The PDK used here is IHP SG13G2 with a modified .lib file: the timing, capacitance and power values were changed, while the .lef, .gds and wire RC files are unchanged. All results below are for the modified .lib, and differ from what the original PDK gives.

--- src/rtl/pipe_ctrl.sv ---
// pipe_ctrl: chain of STAGES valid/data registers with ready/valid on both
// ends. It collapses bubbles, holds data under backpressure and flushes
// all stages on one edge. It also flags upstream protocol violations.
// Ports: clk, rst (async, active-low); in_valid/in_ready/in_data upstream;
//   out_valid/out_ready/out_data downstream; flush kills all stages;
//   occupancy = valid stage count; stall_cnt = backpressure cycles;
//   err = sticky protocol-violation flag.
// Optional: define PIPE_CTRL_PERF_EN to build the stall_cnt counter,
//   otherwise stall_cnt is tied to zero.
module pipe_ctrl #(
   parameter int WIDTH  = 16,
   parameter int STAGES = 4
) (
   input  logic                         clk,
   input  logic                         rst,
   input  logic                         in_valid,
   output logic                         in_ready,
   input  logic [WIDTH-1:0]             in_data,
   output logic                         out_valid,
   input  logic                         out_ready,
   output logic [WIDTH-1:0]             out_data,
   input  logic                         flush,
   output logic [$clog2(STAGES+1)-1:0]  occupancy,
   output logic [15:0]                  stall_cnt,
   output logic                         err
);

   localparam int OW = $clog2(STAGES+1);
   localparam logic [OW-1:0] ONE = OW'(1);

   logic [STAGES-1:0] v_q, v_d, adv;
   logic [WIDTH-1:0]  d_q [STAGES];
   logic [WIDTH-1:0]  d_d [STAGES];
   logic [OW-1:0]     occ_q, occ_d;
   logic              pend_q, pend_d;
   logic [WIDTH-1:0]  pdat_q;
   logic              err_q, err_d;
   logic              in_fire;

   // Stage i may load when the sink takes a word or any stage at or
   // downstream of i is empty; flattened form of the ready chain.
   always_comb begin
      adv = '0;
      for (int i = 0; i < STAGES; i++) begin
         adv[i] = out_ready;
         for (int j = i; j < STAGES; j++) begin
            if (!v_q[j]) adv[i] = 1'b1;
         end
      end
   end

   assign in_ready = rst & adv[0] & ~flush;
   assign in_fire  = in_valid & in_ready;

   always_comb begin
      v_d = v_q;
      d_d = d_q;
      if (flush) begin
         // Kill valids only; data registers keep their contents.
         v_d = '0;
      end else begin
         if (adv[0]) begin
            v_d[0] = in_fire;
            d_d[0] = in_data;
         end
         for (int i = 1; i < STAGES; i++) begin
            if (adv[i]) begin
               v_d[i] = v_q[i-1];
               d_d[i] = d_q[i-1];
            end
         end
      end
   end

   always_comb begin
      occ_d = '0;
      for (int i = 0; i < STAGES; i++) begin
         if (v_d[i]) occ_d = occ_d + ONE;
      end
   end

   // A payload offered but refused must reappear unchanged next cycle.
   assign pend_d = in_valid & ~in_ready & ~flush;
   assign err_d  = err_q |
                   (pend_q & (~in_valid | (in_data != pdat_q)));

   always_ff @(posedge clk or negedge rst) begin
      if (!rst) begin
         v_q    <= '0;
         for (int i = 0; i < STAGES; i++) d_q[i] <= '0;
         occ_q  <= '0;
         pend_q <= 1'b0;
         pdat_q <= '0;
         err_q  <= 1'b0;
      end else begin
         v_q    <= v_d;
         d_q    <= d_d;
         occ_q  <= occ_d;
         pend_q <= pend_d;
         pdat_q <= in_data;
         err_q  <= err_d;
      end
   end

   assign out_valid = v_q[STAGES-1];
   assign out_data  = d_q[STAGES-1];
   assign occupancy = occ_q;
   assign err       = err_q;

`ifdef PIPE_CTRL_PERF_EN
   logic [15:0] stall_q;

   always_ff @(posedge clk or negedge rst) begin
      if (!rst) begin
         stall_q <= '0;
      end else if (v_q[STAGES-1] && !out_ready &&
                   stall_q != 16'hFFFF) begin
         stall_q <= stall_q + 16'd1;
      end
   end

   assign stall_cnt = stall_q;
`else
   assign stall_cnt = 16'h0000;
`endif

endmodule
--- config.mk ---
export PLATFORM = ihp-sg13g2
export DESIGN_NAME = pipe_ctrl
export DESIGN_NICKNAME = d
export VERILOG_FILES = /design/src/rtl/pipe_ctrl.sv
export SDC_FILE = /design/constraint.sdc
export NUM_CORES = 1
export LEC_CHECK = 0
export BUFFER_PORTS_ARGS = -buffer_cell sg13g2_buf_2
export CAP_MARGIN = 20
export CORE_MARGIN = 22
export CORE_UTILIZATION = 30
export DETAILED_ROUTE_END_ITERATION = 8
export GPL_ROUTABILITY_DRIVEN = 0
export LIB_FILES = /design/modified/sg13g2_stdcell_typ_1p20V_25C.lib
export PLACE_DENSITY = 0.53
export SLEW_MARGIN = 20
export SYNTH_ARGS = -nofsm -noshare
export SYNTH_HDL_FRONTEND = slang
export SYNTH_SLANG_ARGS = --single-unit
--- constraint.sdc ---
create_clock -name clk -period 0.8 [get_ports clk]
set_input_delay 0.12 -clock clk [delete_from_list [all_inputs] [get_ports clk]]
set_output_delay 0.12 -clock clk [all_outputs]
set_load 0.01 [all_outputs]
--- ihp-sg13g2_excerpts/config.mk ---
# Some lines of ihp-sg13g2/config.mk
# The design's config.mk overrides what is set with ?=.
export DONT_USE_CELLS += \
sg13g2_lgcp_1 \
sg13g2_sighold \
sg13g2_slgcp_1 \
sg13g2_dfrbp_2
export IO_PLACER_V ?= Metal2
export IO_PLACER_H ?= Metal3
export MIN_ROUTING_LAYER    ?= Metal2
export MAX_ROUTING_LAYER    ?= Metal5
--- ihp-sg13g2_excerpts/tech.lef ---
# Some lines of ihp-sg13g2/lef/sg13g2_tech.lef
LAYER Metal1
  TYPE ROUTING ;
  DIRECTION HORIZONTAL ;
  PITCH 0.42 ;
  WIDTH 0.16 ;
END Metal1
LAYER Metal2
  TYPE ROUTING ;
  DIRECTION VERTICAL ;
  PITCH 0.48 ;
  WIDTH 0.20 ;
END Metal2
LAYER Metal3
  TYPE ROUTING ;
  DIRECTION HORIZONTAL ;
  PITCH 0.42 ;
  WIDTH 0.20 ;
END Metal3
LAYER Metal4
  TYPE ROUTING ;
  DIRECTION VERTICAL ;
  PITCH 0.48 ;
  WIDTH 0.20 ;
END Metal4
LAYER Metal5
  TYPE ROUTING ;
  DIRECTION HORIZONTAL ;
  PITCH 0.42 ;
  WIDTH 0.20 ;
END Metal5
# Some lines of ihp-sg13g2/lef/sg13g2_stdcell.lef
SITE CoreSite
  CLASS CORE ;
  SIZE 0.48 BY 3.78 ;
END CoreSite
--- ihp-sg13g2_excerpts/setRC.tcl ---
# Some lines of ihp-sg13g2/setRC.tcl
# Resistance in kohm and capacitance in pF, per um of wire. Final timing uses extracted values instead.
set_layer_rc -layer Metal2 -resistance 2.53519E-03 -capacitance 1.69121E-04
set_layer_rc -layer Metal3 -resistance 1.54329E-03 -capacitance 1.82832E-04
set_layer_rc -layer Metal4 -resistance 6.31424E-04 -capacitance 1.66454E-04
set_layer_rc -layer Metal5 -resistance 6.84051E-04 -capacitance 8.57431E-05
set_wire_rc -signal -resistance 2.07259E-03 -capacitance 1.73072E-04
set_wire_rc -clock -resistance 2.48603E-03 -capacitance 1.44812E-04
--- ihp-sg13g2_excerpts/modified/cells.lib ---
/* modified .lib: these are not the original PDK's values */
/* Excerpt of the modified library that the flow read. It holds, for a selection of cell families,
   the type with the most total area after synthesis of the first run. It also covers part of the
   worst setup path after layout of the first run. Some of that path's arcs have their delay table,
   with only the index points near the path's slews and loads. Further tables are examples, with
   their first few index points only. Other cells, attributes and tables are omitted. */
/* /design/modified/sg13g2_stdcell_typ_1p20V_25C.lib (modified) */
library (sg13g2_stdcell_typ_1p20V_25C) {
  delay_model : table_lookup;
  capacitive_load_unit (1,pf);
  leakage_power_unit : "1pW";
  time_unit : "1ns";
  voltage_unit : "1V";
  nom_voltage : 1.2;
  power_lut_template (POWER_7x7ds1) {
    variable_1 : input_transition_time;
    variable_2 : total_output_net_capacitance;
  }
  lu_table_template (TIMING_DELAY_7x7ds1) {
    variable_1 : input_net_transition;
    variable_2 : total_output_net_capacitance;
  }
  power_lut_template (passive_POWER_7x1ds1) {
    variable_1 : input_transition_time;
  }
  cell (sg13g2_a21oi_1) {
    area : 9.072;
    cell_leakage_power : 157.978;
    pin (Y) {
      direction : "output";
      function : "!((A1*A2)+B1)";
      timing () {
        related_pin : "A1";
        timing_sense : negative_unate;
        timing_type : combinational;
        cell_rise (TIMING_DELAY_7x7ds1) {
          index_1 ("0.0186, 0.0966");
          index_2 ("0.001, 0.0234");
          values ( \
            "0.0375282, 0.142962", \
            "0.0581182, 0.16893" \
          );
        }
      }
    }
    pin (A1) {
      direction : "input";
      capacitance : 0.0037674;
    }
    pin (A2) {
      direction : "input";
      capacitance : 0.00381186;
    }
    pin (B1) {
      direction : "input";
      capacitance : 0.00359786;
    }
  }
  cell (sg13g2_and2_1) {
    area : 9.072;
    cell_leakage_power : 214.672;
    pin (X) {
      direction : "output";
      function : "(A*B)";
      timing () {
        related_pin : "B";
        timing_sense : positive_unate;
        timing_type : combinational;
        cell_fall (TIMING_DELAY_7x7ds1) {
          index_1 ("0.0186, 0.0966, 0.174");
          index_2 ("0.001, 0.0234");
          values ( \
            "0.0405536, 0.0778569", \
            "0.0642615, 0.102311", \
            "0.0797689, 0.118708" \
          );
        }
      }
    }
    pin (A) {
      direction : "input";
      capacitance : 0.00366129;
    }
    pin (B) {
      direction : "input";
      capacitance : 0.00365201;
    }
  }
  cell (sg13g2_buf_1) {
    area : 7.2576;
    cell_leakage_power : 121.349;
    pin (X) {
      direction : "output";
      function : "A";
      internal_power () {
        related_pin : "A";
        rise_power (POWER_7x7ds1) {
          index_1 ("0.0186, 0.0966, 0.174");
          index_2 ("0.001, 0.0234");
          values ( \
            "0.00560013, 0.00600193", \
            "0.00533419, 0.00566353", \
            "0.00537142, 0.00561302" \
          );
        }
      }
    }
    pin (A) {
      direction : "input";
      capacitance : 0.00321401;
    }
  }
  cell (sg13g2_buf_2) {
    area : 9.072;
    pin (X) {
      direction : "output";
      function : "A";
      timing () {
        related_pin : "A";
        timing_sense : positive_unate;
        timing_type : combinational;
        cell_fall (TIMING_DELAY_7x7ds1) {
          index_1 ("0.0186, 0.0966, 0.174");
          index_2 ("0.001, 0.0468, 0.078");
          values ( \
            "0.0494486, 0.0992801, 0.127742", \
            "0.0788362, 0.129721, 0.158251", \
            "0.0981574, 0.150585, 0.179239" \
          );
        }
      }
    }
    pin (A) {
      direction : "input";
      capacitance : 0.00371935;
    }
  }
  cell (sg13g2_dfrbpq_1) {
    area : 48.9888;
    cell_leakage_power : 816.826;
    pin (Q) {
      direction : "output";
      function : "IQ";
    }
    pin (CLK) {
      direction : "input";
      capacitance : 0.00340671;
      internal_power () {
        rise_power (passive_POWER_7x1ds1) {
          index_1 ("0.0186, 0.0966, 0.174");
          values ( \
            "0.0111573, 0.0107671, 0.0107938" \
          );
        }
      }
    }
    pin (D) {
      direction : "input";
      capacitance : 0.00174613;
    }
    pin (RESET_B) {
      direction : "input";
      capacitance : 0.00625659;
    }
    ff (IQ,IQN) {
      clear : "RESET_B'";
      clocked_on : "CLK";
      next_state : "D";
    }
  }
  cell (sg13g2_dfrbpq_2) {
    area : 50.8032;
    pin (Q) {
      direction : "output";
      function : "IQ";
      timing () {
        related_pin : "CLK";
        timing_sense : non_unate;
        timing_type : rising_edge;
        cell_rise (TIMING_DELAY_7x7ds1) {
          index_1 ("0.0186, 0.0966");
          index_2 ("0.001, 0.0468, 0.078");
          values ( \
            "0.107187, 0.153117, 0.180995", \
            "0.131218, 0.177142, 0.204999" \
          );
        }
      }
    }
    pin (CLK) {
      direction : "input";
      capacitance : 0.00341824;
    }
    pin (D) {
      direction : "input";
      capacitance : 0.00175063;
    }
    pin (RESET_B) {
      direction : "input";
      capacitance : 0.00631079;
    }
    ff (IQ,IQN) {
      clear : "RESET_B'";
      clocked_on : "CLK";
      next_state : "D";
    }
  }
  cell (sg13g2_inv_1) {
    area : 5.4432;
    cell_leakage_power : 61.1131;
    pin (Y) {
      direction : "output";
      function : "!(A)";
      timing () {
        related_pin : "A";
        timing_sense : negative_unate;
        timing_type : combinational;
        cell_rise (TIMING_DELAY_7x7ds1) {
          index_1 ("0.0186, 0.0966, 0.174");
          index_2 ("0.001, 0.0234, 0.039");
          values ( \
            "0.0119275, 0.0492402, 0.0743195", \
            "0.0231034, 0.0738798, 0.0999584", \
            "0.0286864, 0.0933974, 0.122517" \
          );
        }
      }
    }
    pin (A) {
      direction : "input";
      capacitance : 0.00306817;
    }
  }
  cell (sg13g2_mux2_1) {
    area : 18.144;
    cell_leakage_power : 270.973;
    pin (X) {
      direction : "output";
      function : "(!S*A0)+(S*A1)";
      timing () {
        related_pin : "A0";
        timing_sense : positive_unate;
        timing_type : combinational;
        cell_rise (TIMING_DELAY_7x7ds1) {
          index_1 ("0.0186, 0.0966, 0.174");
          index_2 ("0.001, 0.0234, 0.039");
          values ( \
            "0.0567666, 0.107509, 0.139404", \
            "0.0822841, 0.133266, 0.16523", \
            "0.0996486, 0.151272, 0.183339" \
          );
        }
      }
      internal_power () {
        related_pin : "S";
        rise_power (POWER_7x7ds1) {
          index_1 ("0.0186, 0.0966, 0.174");
          index_2 ("0.001, 0.0234, 0.039");
          values ( \
            "0.00698911, 0.00728217, 0.00730335", \
            "0.00691878, 0.00719698, 0.00724195", \
            "0.00689476, 0.00711844, 0.00716587" \
          );
        }
      }
    }
    pin (A0) {
      direction : "input";
      capacitance : 0.00386496;
    }
    pin (A1) {
      direction : "input";
      capacitance : 0.00400961;
    }
    pin (S) {
      direction : "input";
      capacitance : 0.00701993;
    }
  }
  cell (sg13g2_nand3b_1) {
    area : 12.7008;
    pin (Y) {
      direction : "output";
      function : "!(!A_N*B*C)";
      timing () {
        related_pin : "C";
        timing_sense : negative_unate;
        timing_type : combinational;
        cell_fall (TIMING_DELAY_7x7ds1) {
          index_1 ("0.0186, 0.0966");
          index_2 ("0.001, 0.0234, 0.039");
          values ( \
            "0.0524042, 0.170791, 0.251888", \
            "0.0741429, 0.197447, 0.278979" \
          );
        }
      }
    }
    pin (A_N) {
      direction : "input";
      capacitance : 0.00302268;
    }
    pin (B) {
      direction : "input";
      capacitance : 0.0040434;
    }
    pin (C) {
      direction : "input";
      capacitance : 0.00406618;
    }
  }
  cell (sg13g2_nand4_1) {
    area : 10.8864;
    cell_leakage_power : 85.1618;
    pin (Y) {
      direction : "output";
      function : "!(A*B*C*D)";
    }
    pin (A) {
      direction : "input";
      capacitance : 0.0039046;
    }
    pin (B) {
      direction : "input";
      capacitance : 0.00409406;
    }
    pin (C) {
      direction : "input";
      capacitance : 0.00411954;
    }
    pin (D) {
      direction : "input";
      capacitance : 0.0040791;
    }
  }
  cell (sg13g2_nor2b_2) {
    area : 12.7008;
    pin (Y) {
      direction : "output";
      function : "!(A+!B_N)";
      timing () {
        related_pin : "B_N";
        timing_sense : positive_unate;
        timing_type : combinational;
        cell_fall (TIMING_DELAY_7x7ds1) {
          index_1 ("0.0186, 0.0966");
          index_2 ("0.001, 0.0468");
          values ( \
            "0.0504357, 0.0934394", \
            "0.0769248, 0.120684" \
          );
        }
      }
    }
    pin (A) {
      direction : "input";
      capacitance : 0.00799703;
    }
    pin (B_N) {
      direction : "input";
      capacitance : 0.00377946;
    }
  }
  cell (sg13g2_nor4_1) {
    area : 10.8864;
    cell_leakage_power : 119.714;
    pin (Y) {
      direction : "output";
      function : "!(A+B+C+D)";
    }
    pin (A) {
      direction : "input";
      capacitance : 0.00421132;
    }
    pin (B) {
      direction : "input";
      capacitance : 0.00423423;
    }
    pin (C) {
      direction : "input";
      capacitance : 0.00419099;
    }
    pin (D) {
      direction : "input";
      capacitance : 0.00399395;
    }
  }
  cell (sg13g2_or2_1) {
    area : 9.072;
    cell_leakage_power : 172.343;
    pin (X) {
      direction : "output";
      function : "(A+B)";
      timing () {
        related_pin : "B";
        timing_sense : positive_unate;
        timing_type : combinational;
        cell_fall (TIMING_DELAY_7x7ds1) {
          index_1 ("0.0186, 0.0966");
          index_2 ("0.001, 0.0234");
          values ( \
            "0.0516098, 0.090477", \
            "0.0707862, 0.110173" \
          );
        }
      }
    }
    pin (A) {
      direction : "input";
      capacitance : 0.0037525;
    }
    pin (B) {
      direction : "input";
      capacitance : 0.00349162;
    }
  }
  cell (sg13g2_tielo) {
    area : 7.2576;
    cell_leakage_power : 112.804;
    pin (L_LO) {
      direction : "output";
      function : "0";
    }
  }
  cell (sg13g2_xnor2_1) {
    area : 14.5152;
    cell_leakage_power : 278.517;
    pin (Y) {
      direction : "output";
      function : "!(A^B)";
      timing () {
        related_pin : "A";
        timing_sense : non_unate;
        timing_type : combinational;
        cell_rise (TIMING_DELAY_7x7ds1) {
          index_1 ("0.0186, 0.0966, 0.174");
          index_2 ("0.001, 0.0234, 0.039");
          values ( \
            "0.0549401, 0.188279, 0.27911", \
            "0.0827572, 0.220769, 0.311968", \
            "0.100038, 0.248831, 0.340817" \
          );
        }
      }
    }
    pin (A) {
      direction : "input";
      capacitance : 0.00697102;
    }
    pin (B) {
      direction : "input";
      capacitance : 0.0063095;
    }
  }
}
(results with the modified .lib)
# The excerpt's cells in the synthesized netlist of the first run
# lib_cell n total_area_um2
set synth_cell_usage {}
lappend synth_cell_usage {dfrbpq_1 89 4360.0}
lappend synth_cell_usage {mux2_1 65 1179.4}
lappend synth_cell_usage {buf_1 32 232.2}
lappend synth_cell_usage {xnor2_1 15 217.7}
lappend synth_cell_usage {a21oi_1 8 72.6}
lappend synth_cell_usage {nand4_1 5 54.4}
lappend synth_cell_usage {nor4_1 4 43.5}
lappend synth_cell_usage {and2_1 3 27.2}
lappend synth_cell_usage {nand3b_1 2 25.4}
lappend synth_cell_usage {or2_1 2 18.1}
lappend synth_cell_usage {nor2b_2 1 12.7}
lappend synth_cell_usage {inv_1 2 10.9}
lappend synth_cell_usage {tielo 1 7.3}
lappend synth_cell_usage {{types not in the excerpt (14)} 35 513.5}
lappend synth_cell_usage {total 264 6775.0}

# Worst setup path after layout of the first run, arc by arc
# Loads are pin plus wire capacitance. Wire resistance can move a delay away from a plain table lookup.
dict set report layout_launch {
  path_type {reg2out}
  launch_clk_at_ns 0.2699
}
# lib_cell pins edges input_wire_delay_ns input_slew_ns output_load_pF cell_delay_ns
set layout_arcs {}
lappend layout_arcs {dfrbpq_2 {CLK to Q} {rise to rise} 0.0000 0.0238 0.0111 0.1189}
lappend layout_arcs {nand3b_1 {C to Y} {rise to fall} 0.0001 0.0235 0.0072 0.0868}
lappend layout_arcs {or2_1 {B to X} {fall to fall} 0.0000 0.0728 0.0080 0.0772}
lappend layout_arcs {nor2b_2 {B_N to Y} {fall to fall} 0.0000 0.0251 0.0170 0.0675}
lappend layout_arcs {and2_1 {B to X} {fall to fall} 0.0004 0.0305 0.0077 0.0553}
lappend layout_arcs {buf_2 {A to X} {fall to fall} 0.0001 0.0229 0.0126 0.0637}
dict set report layout_path_end {
  t_arrival_ns 0.7403
  required_time_ns 0.6800
  path_slack_ns -0.0603
}

(results with the modified .lib)
==> impl_metrics.py, run 1 <==
metrics = {
    "die": {
        "die-area_mm2": 0.03774,
        "fp.dieH_um": 194.3,
        "core_area_mm2": 0.02208,
        "ioPinCount": 59,
        "start_util_pct": 30.69,
        "tap_cells": 0,
        "fp.dieW_um": 194.3,
        "row_count": 39,
    },
    "sta": {
        "fin_crit_sh_pct": 107.5,
        "setup_slack_ps": -60.29,
        "rsz0062_at_grt": "true",
        "maxClockFrequency_mhz": 1162,
        "worst_slew_pin_slew_ps": 213.1,
        "finClkSkew_ps": 5.816,
        "setup_tns_ps": -65.72,
        "setup_violations": 3,
        "hold_viol": 0,
        "slew-limit-headroom_pct": 91.50,
        "period_minus_slack_ps": 860.3,
        "drv_fanout": 1,
        "slew_violations": 0,
    },
    "setup_path": {
        "cp_max_fo": 2,
        "crit_chain": "nand3b_1, or2_1, nor2b_2, and2_1, buf_2",
        "slowest_delay_ps": 120,
        "crit_buf_inv": 1,
        "cp_top_family": "simple AND/OR/NAND/NOR gates",
        "start_kind": "flip-flop",
        "crit_slowest_cell": "dfrbpq_2",
        "critPathKind": "reg -> out",
        "arrival_ps": 740,
        "cp-end-kind": "primary output",
        "critPathRequiredTime_ps": 680,
    },
    "flow_run": {
        "drv_cap": 0,
    },
    "drt": {
        "metal4RoutedLength_um": 17,
        "route.metal3.wl_mm": 4.583,
        "dr.max_layer_used": "Metal4",
        "wl_metal2_mm": 5.333,
        "vias_per_cell": 5.432,
        "first_pass_iters": 4,
        "routedWlPerCell_um": 27.14,
        "drcViolationCount": 0,
        "first_iter_violations": 50,
        "ant_nets": 0,
        "via_count": 1988,
        "drt-total-wl_mm": 9.934,
    },
    "hold_path": {
        "min_path_type": "in -> reg",
    },
    "clock_network": {
        "htree_levels": 4,
        "clk_latency_ps": 280,
        "clockRootBuffer": "buf_8",
        "cts_tree": "done",
        "clkSlewWorstSetupHoldPaths_ps": 20,
        "clkSinkCount": 89,
        "clock_path_buffers": 2,
        "cts_buffers": 17,
    },
    "cells_and_area": {
        "nFillCells": 1320,
        "syn_to_final_growth_pct": 24.13,
        "multiInputGateArea_mm2": 0.001920,
        "layout.area.seq_mm2": 0.004365,
        "diodes": 0,
        "layout.nets": 382,
        "final_cells": 366,
        "drive_gt1_share_pct": 25.96,
    },
    "global_routing": {
        "grt-ovfl-total": 0,
        "grt_util_all_layers_pct": 3.840,
        "antenna_found_initial": 0,
        "grt_pass1_wl_mm": 15.57,
        "grt_pass1_vias": 2291,
        "grt_start_max_net_pins": 17,
    },
    "logic_synthesis": {
        "ys_types": 27,
        "synthCells": 264,
        "synth.area.top_cells": "dfrbpq_1, mux2_1, buf_1",
        "ys_warn_count": 1,
        "yosys.cell_count.top_type": "dfrbpq_1",
        "ys_seq_area_share_pct": 64.35,
        "synthFlopType": "dfrbpq_1",
        "yosys.area.top_type_share_pct": 64.35,
        "avgSynthCellArea_um2": 25.66,
        "synth-seq-cells": 89,
        "netlist_top_cells_count": "dfrbpq_1, mux2_1, buf_1",
        "syn_area_mm2": 0.006775,
        "yosys.area.top_type": "dfrbpq_1",
    },
    "outcome": {
        "status": "finished with violations",
        "violations": "fanout limit, setup timing",
    },
    "placed_design": {
        "dpl.hpwl_mm": 7.709,
        "portBuffers": 42,
        "dp_cells": 323,
        "preCtsSetupSlack_ps": 7.772,
    },
    "power": {
        "power_density_mw_per_mm2": 1500,
        "p_leak_nw": 1729,
        "peakVddDrop_mv": 8.656,
    },
}
[power by group]
| group | switching [W] | total, W | internal, W |
|---|---|---|---|
| registers | 0.000230 | 0.00697 | 0.00674 |
| logic | 0.000401 | 0.000901 | 0.000501 |
| clock network | 0.00164 | 0.00474 | 0.00310 |
[cell usage in the layout (no fill, tap or decap), types with 2 or more instances in the layout]
cell and n:
buf_1 25, xor2_1 4, nor2_1 5, buf_8 7
or2_1 2, mux2_1 65, a21oi_1 8, buf_4 7
dfrbpq_1 86, nand2b_1 3, dfrbpq_2 3, nor2b_2 2
buf_2 57, nor4_1 4, nand3b_1 2, and3_1 2
tielo 16, nand4_1 5, xnor2_1 15, and2_1 3
buf_16 17, dlygate4sd3_1 16, inv_1 2, a21o_1 3
[cell families (layout without fill, tap and decap cells)]
logic type                count (synthesis)  count (layout)  synth area share (%)
muxes                                    65              65                 17.41
AOI/OAI and AO/OA                        12              12                 1.848
and+or+nand+nor                          34              34                 4.901
xor gates and xnor gates                 19              19                 4.071
other                                     1              16                0.1071
buffers and inverters                    44             131                 7.311
DFF                                      89              89                 64.35
[flip-flops by register name, indices dropped and copies added, names as in the netlist]
name and flops:
out_data 16, err 1, pdat_q 16, occupancy 3
pend_q 1, d_q 48, v_q 4
[timing repair]
| action | 4_1_cts | 5_1_grt |
|---|---|---|
| resized for setup | 4 | 4 |
| hold buffers | 16 | 0 |
| pin swaps | 2 | 6 |
| setup buffers | 3 | 1 |
| hold endpoints to repair | 27 | 0 |
| setup endpoints to repair | 1 | 43 |
[stage by stage]
stage | area [um^2] | total power [W] | hold slack [ps] | utilization [%]
floorplan | 6884 | 0.007534 | 140.6 | -
global placement | 7308 | 0.007905 | 190.8 | 33.10
detailed placement | 7308 | 0.007910 | 201.1 | 33.10
CTS | 8392 | 0.01274 | 0.7672 | 38.01
global route | 8410 | 0.01302 | 5.191 | 38.09
finish | 8410 | 0.01262 | 14.97 | 38.09
[cell type report]
cell class / instances / area share [%]
flip-flops and latches: 89 / 51.91
multi-input cells: 130 / 22.83
repair buffers: 105 / 14.09
clock buffers: 24 / 9.666
tie cells: 16 / 1.381
inverters: 2 / 0.1294
[routing by layer]
layer / GRT usage [%] / up-vias
Metal2: 9.162 / 849
Metal5: 0 / -
Metal4: 0 / 0
Metal1: - / 1132
Metal3: 6.486 / 7
[final timing paths]
kind	depth (start not counted)	end	startpoint	slack, ps
worst max-delay path	5	in_ready	v_q[0]	-60
worst min-delay path	2	d_q[52]	in_data[4]	10
worst max register to register	6	d_q[53]	v_q[1]	0
worst min register to register	1	out_data[9]	d_q[25]	210
max in group asynchronous	4	pdat_q[9]	rst	350
min in group asynchronous	2	v_q[0]	rst	120
Note: power is estimated with default switching activity, not from simulation.
==> run 2: changes to the inputs <==
Settings changed: RECOVER_POWER set to 50.
(results with the modified .lib)
==> run 2 against run 1 <==
Compared with the run above: the run still ends with fanout limit, setup timing unresolved; register-to-register slack hardly changed; core utilization down 0.32 points; fmax about the same; via count increased by 0.65%; final cell count unchanged; count of clock-buffer cells in the layout unchanged; combinational power is 2% lower; critical path depth unchanged; largest power group unchanged.
==> impl_metrics.py, run 2 (synthesized netlist as in run 1, its figures left out) <==
metrics = {
    "setup_path": {
        "critPathRequiredTime_ps": 680,
        "critPathKind": "reg -> out",
        "r2r_slack_ps": 0,
        "slowest_delay_ps": 120,
        "start_kind": "flip-flop",
        "crit_slowest_cell": "dfrbpq_2",
        "cp_max_fo": 2,
        "r2r-end": "d_q[53]",
        "arrival_ps": 740,
        "reg2reg_depth": 6,
        "reg2reg_from": "v_q[1]",
        "crit_chain": "nand3b_1, or2_1, nor2b_2, and2_1, buf_2",
        "cp-end-kind": "primary output",
    },
    "clock_network": {
        "clk_latency_ps": 280,
        "clkSlewWorstSetupHoldPaths_ps": 20,
        "cts_tree": "done",
        "cts_buffers": 17,
        "htree_levels": 4,
        "clock_path_buffers": 2,
        "clkSinkCount": 89,
        "clockRootBuffer": "buf_8",
    },
    "drt": {
        "ant_nets": 0,
        "routedWlPerCell_um": 27.16,
        "first_pass_iters": 4,
        "drt-total-wl_mm": 9.940,
        "vias_per_cell": 5.467,
        "drcViolationCount": 0,
        "first_iter_violations": 56,
        "via_count": 2001,
    },
    "cells_and_area": {
        "mostFrequentLayoutCells": "dfrbpq_1, mux2_1, buf_1, buf_2, buf_16",
        "largest_register_ffs": 48,
        "drive_gt1_share_pct": 20.49,
        "largest_register": "d_q",
        "diodes": 0,
        "final_common_cell": "dfrbpq_1",
        "syn_to_final_growth_pct": 23.09,
        "final_cells": 366,
        "layout.nets": 382,
    },
    "global_routing": {
        "grtUsagemetal4_pct": 0,
        "use_metal2_pct": 9.162,
        "grt_busiest_layer": "Metal2",
        "metal3_usage_pct": 6.486,
        "grt-ovfl-total": 0,
        "grt_util_all_layers_pct": 3.840,
        "grt_start_max_net_pins": 17,
        "antenna_found_initial": 0,
        "grt_pass1_vias": 2291,
        "grt_pass1_wl_mm": 15.57,
    },
    "outcome": {
        "violations": "fanout limit, setup timing",
        "status": "finished with violations",
    },
    "sta": {
        "slew_violations": 0,
        "period_minus_slack_ps": 860.3,
        "fin_crit_sh_pct": 107.5,
        "rsz0062_at_grt": "true",
        "setup_violations": 3,
        "maxClockFrequency_mhz": 1162,
        "worst_slew_pin_slew_ps": 211.9,
        "hold_viol": 0,
        "slew-limit-headroom_pct": 91.55,
        "setup_slack_ps": -60.33,
        "drv_fanout": 1,
        "finClkSkew_ps": 5.820,
        "whs_ps": 19.89,
    },
    "die": {
        "tap_cells": 0,
        "fp.dieH_um": 194.3,
        "row_count": 39,
        "core_area_mm2": 0.02208,
        "fp.dieW_um": 194.3,
        "start_util_pct": 30.69,
        "die-area_mm2": 0.03774,
        "ioPinCount": 59,
    },
    "power": {
        "p_comb_share_pct": 7.0,
        "p_leak_nw": 1734,
        "power_density_mw_per_mm2": 1511,
        "p_clk_share_pct": 37.6,
        "peakVddDrop_mv": 8.657,
        "power.share.sequential_pct": 55.4,
        "p_int_w": 0.01033,
        "p_sw_w": 0.002268,
        "sw_frac_of_total_pct": 18.00,
    },
    "hold_path": {
        "min_to": "pend_q",
        "min_path_type": "in -> reg",
        "worstHoldStart": "in_valid",
        "hold_path_depth": 3,
    },
    "placed_design": {
        "portBuffers": 42,
        "dpl.hpwl_mm": 7.709,
        "dp_cells": 323,
        "preCtsSetupSlack_ps": 7.772,
    },
    "flow_run": {
        "drv_cap": 0,
    },
}
run 2: power groups by stage:
stage                     clock network, W  logic, W  registers, W
final                              0.00474  0.000882       0.00697
after global routing               0.00498  0.000985       0.00704
after CTS                          0.00482  0.000927       0.00700
after detailed placement                 0  0.000875       0.00703
after global placement                   0  0.000869       0.00704
after floorplan                          0  0.000582       0.00695
run 2: how the worst max path moves through the flow:
stage | cells after the start | from | to | slack (ps)
after floorplan | 7 | v_q[3] | d_q[38] | 30
after global placement | 7 | out_ready | d_q[61] | 20
after detailed placement | 5 | in_data[4] | err | 8
after CTS | 5 | v_q[3] | in_ready | -80
after global routing | 5 | v_q[0] | in_ready | -100
final | 5 | v_q[0] | in_ready | -60
run 2: area by class of cell:
class | instances | area, um^2
fill | 1327 | 13740
sequential | 89 | 4365
multi-input combinational | 130 | 1920
timing repair buffer | 105 | 1114
clock buffer | 24 | 812.9
tie | 16 | 116.1
inverter | 2 | 10.89
run 2: what timing repair did:
| action | CTS | global route |
|---|---|---|
| setup buffers | 3 | 1 |
| gates resized for setup | 4 | 4 |
| pin swaps | 2 | 6 |
| hold buffers | 16 | 0 |
| endpoints found under the setup margin | 1 | 43 |
| endpoints found under the hold margin | 27 | 0 |
run 2: per-stage QoR:
step	util [%]	instance area, um^2	power (W)	TNS, ps
final	37.77	8339	0.01260	-65.69
after global routing	37.77	8339	0.01300	-1198
after global placement	33.10	7308	0.007905	0
after floorplan	-	6884	0.007534	0
after CTS	38.01	8392	0.01274	-195.2
after detailed placement	33.10	7308	0.007910	0
run 2: layer usage:
layer   vias to the layer above  wire length [um]
Metal1                     1133                 -
Metal5                        -                 0
Metal4                        0                18
Metal3                        9              4593
Metal2                      859              5327
run 2: critical path, delay by kind of cell, from the launching register on:
kind | cells | cell delay [ps]
DFF | 1 | 120
and+or+nand+nor | 4 | 300
buffers and inverters | 1 | 60
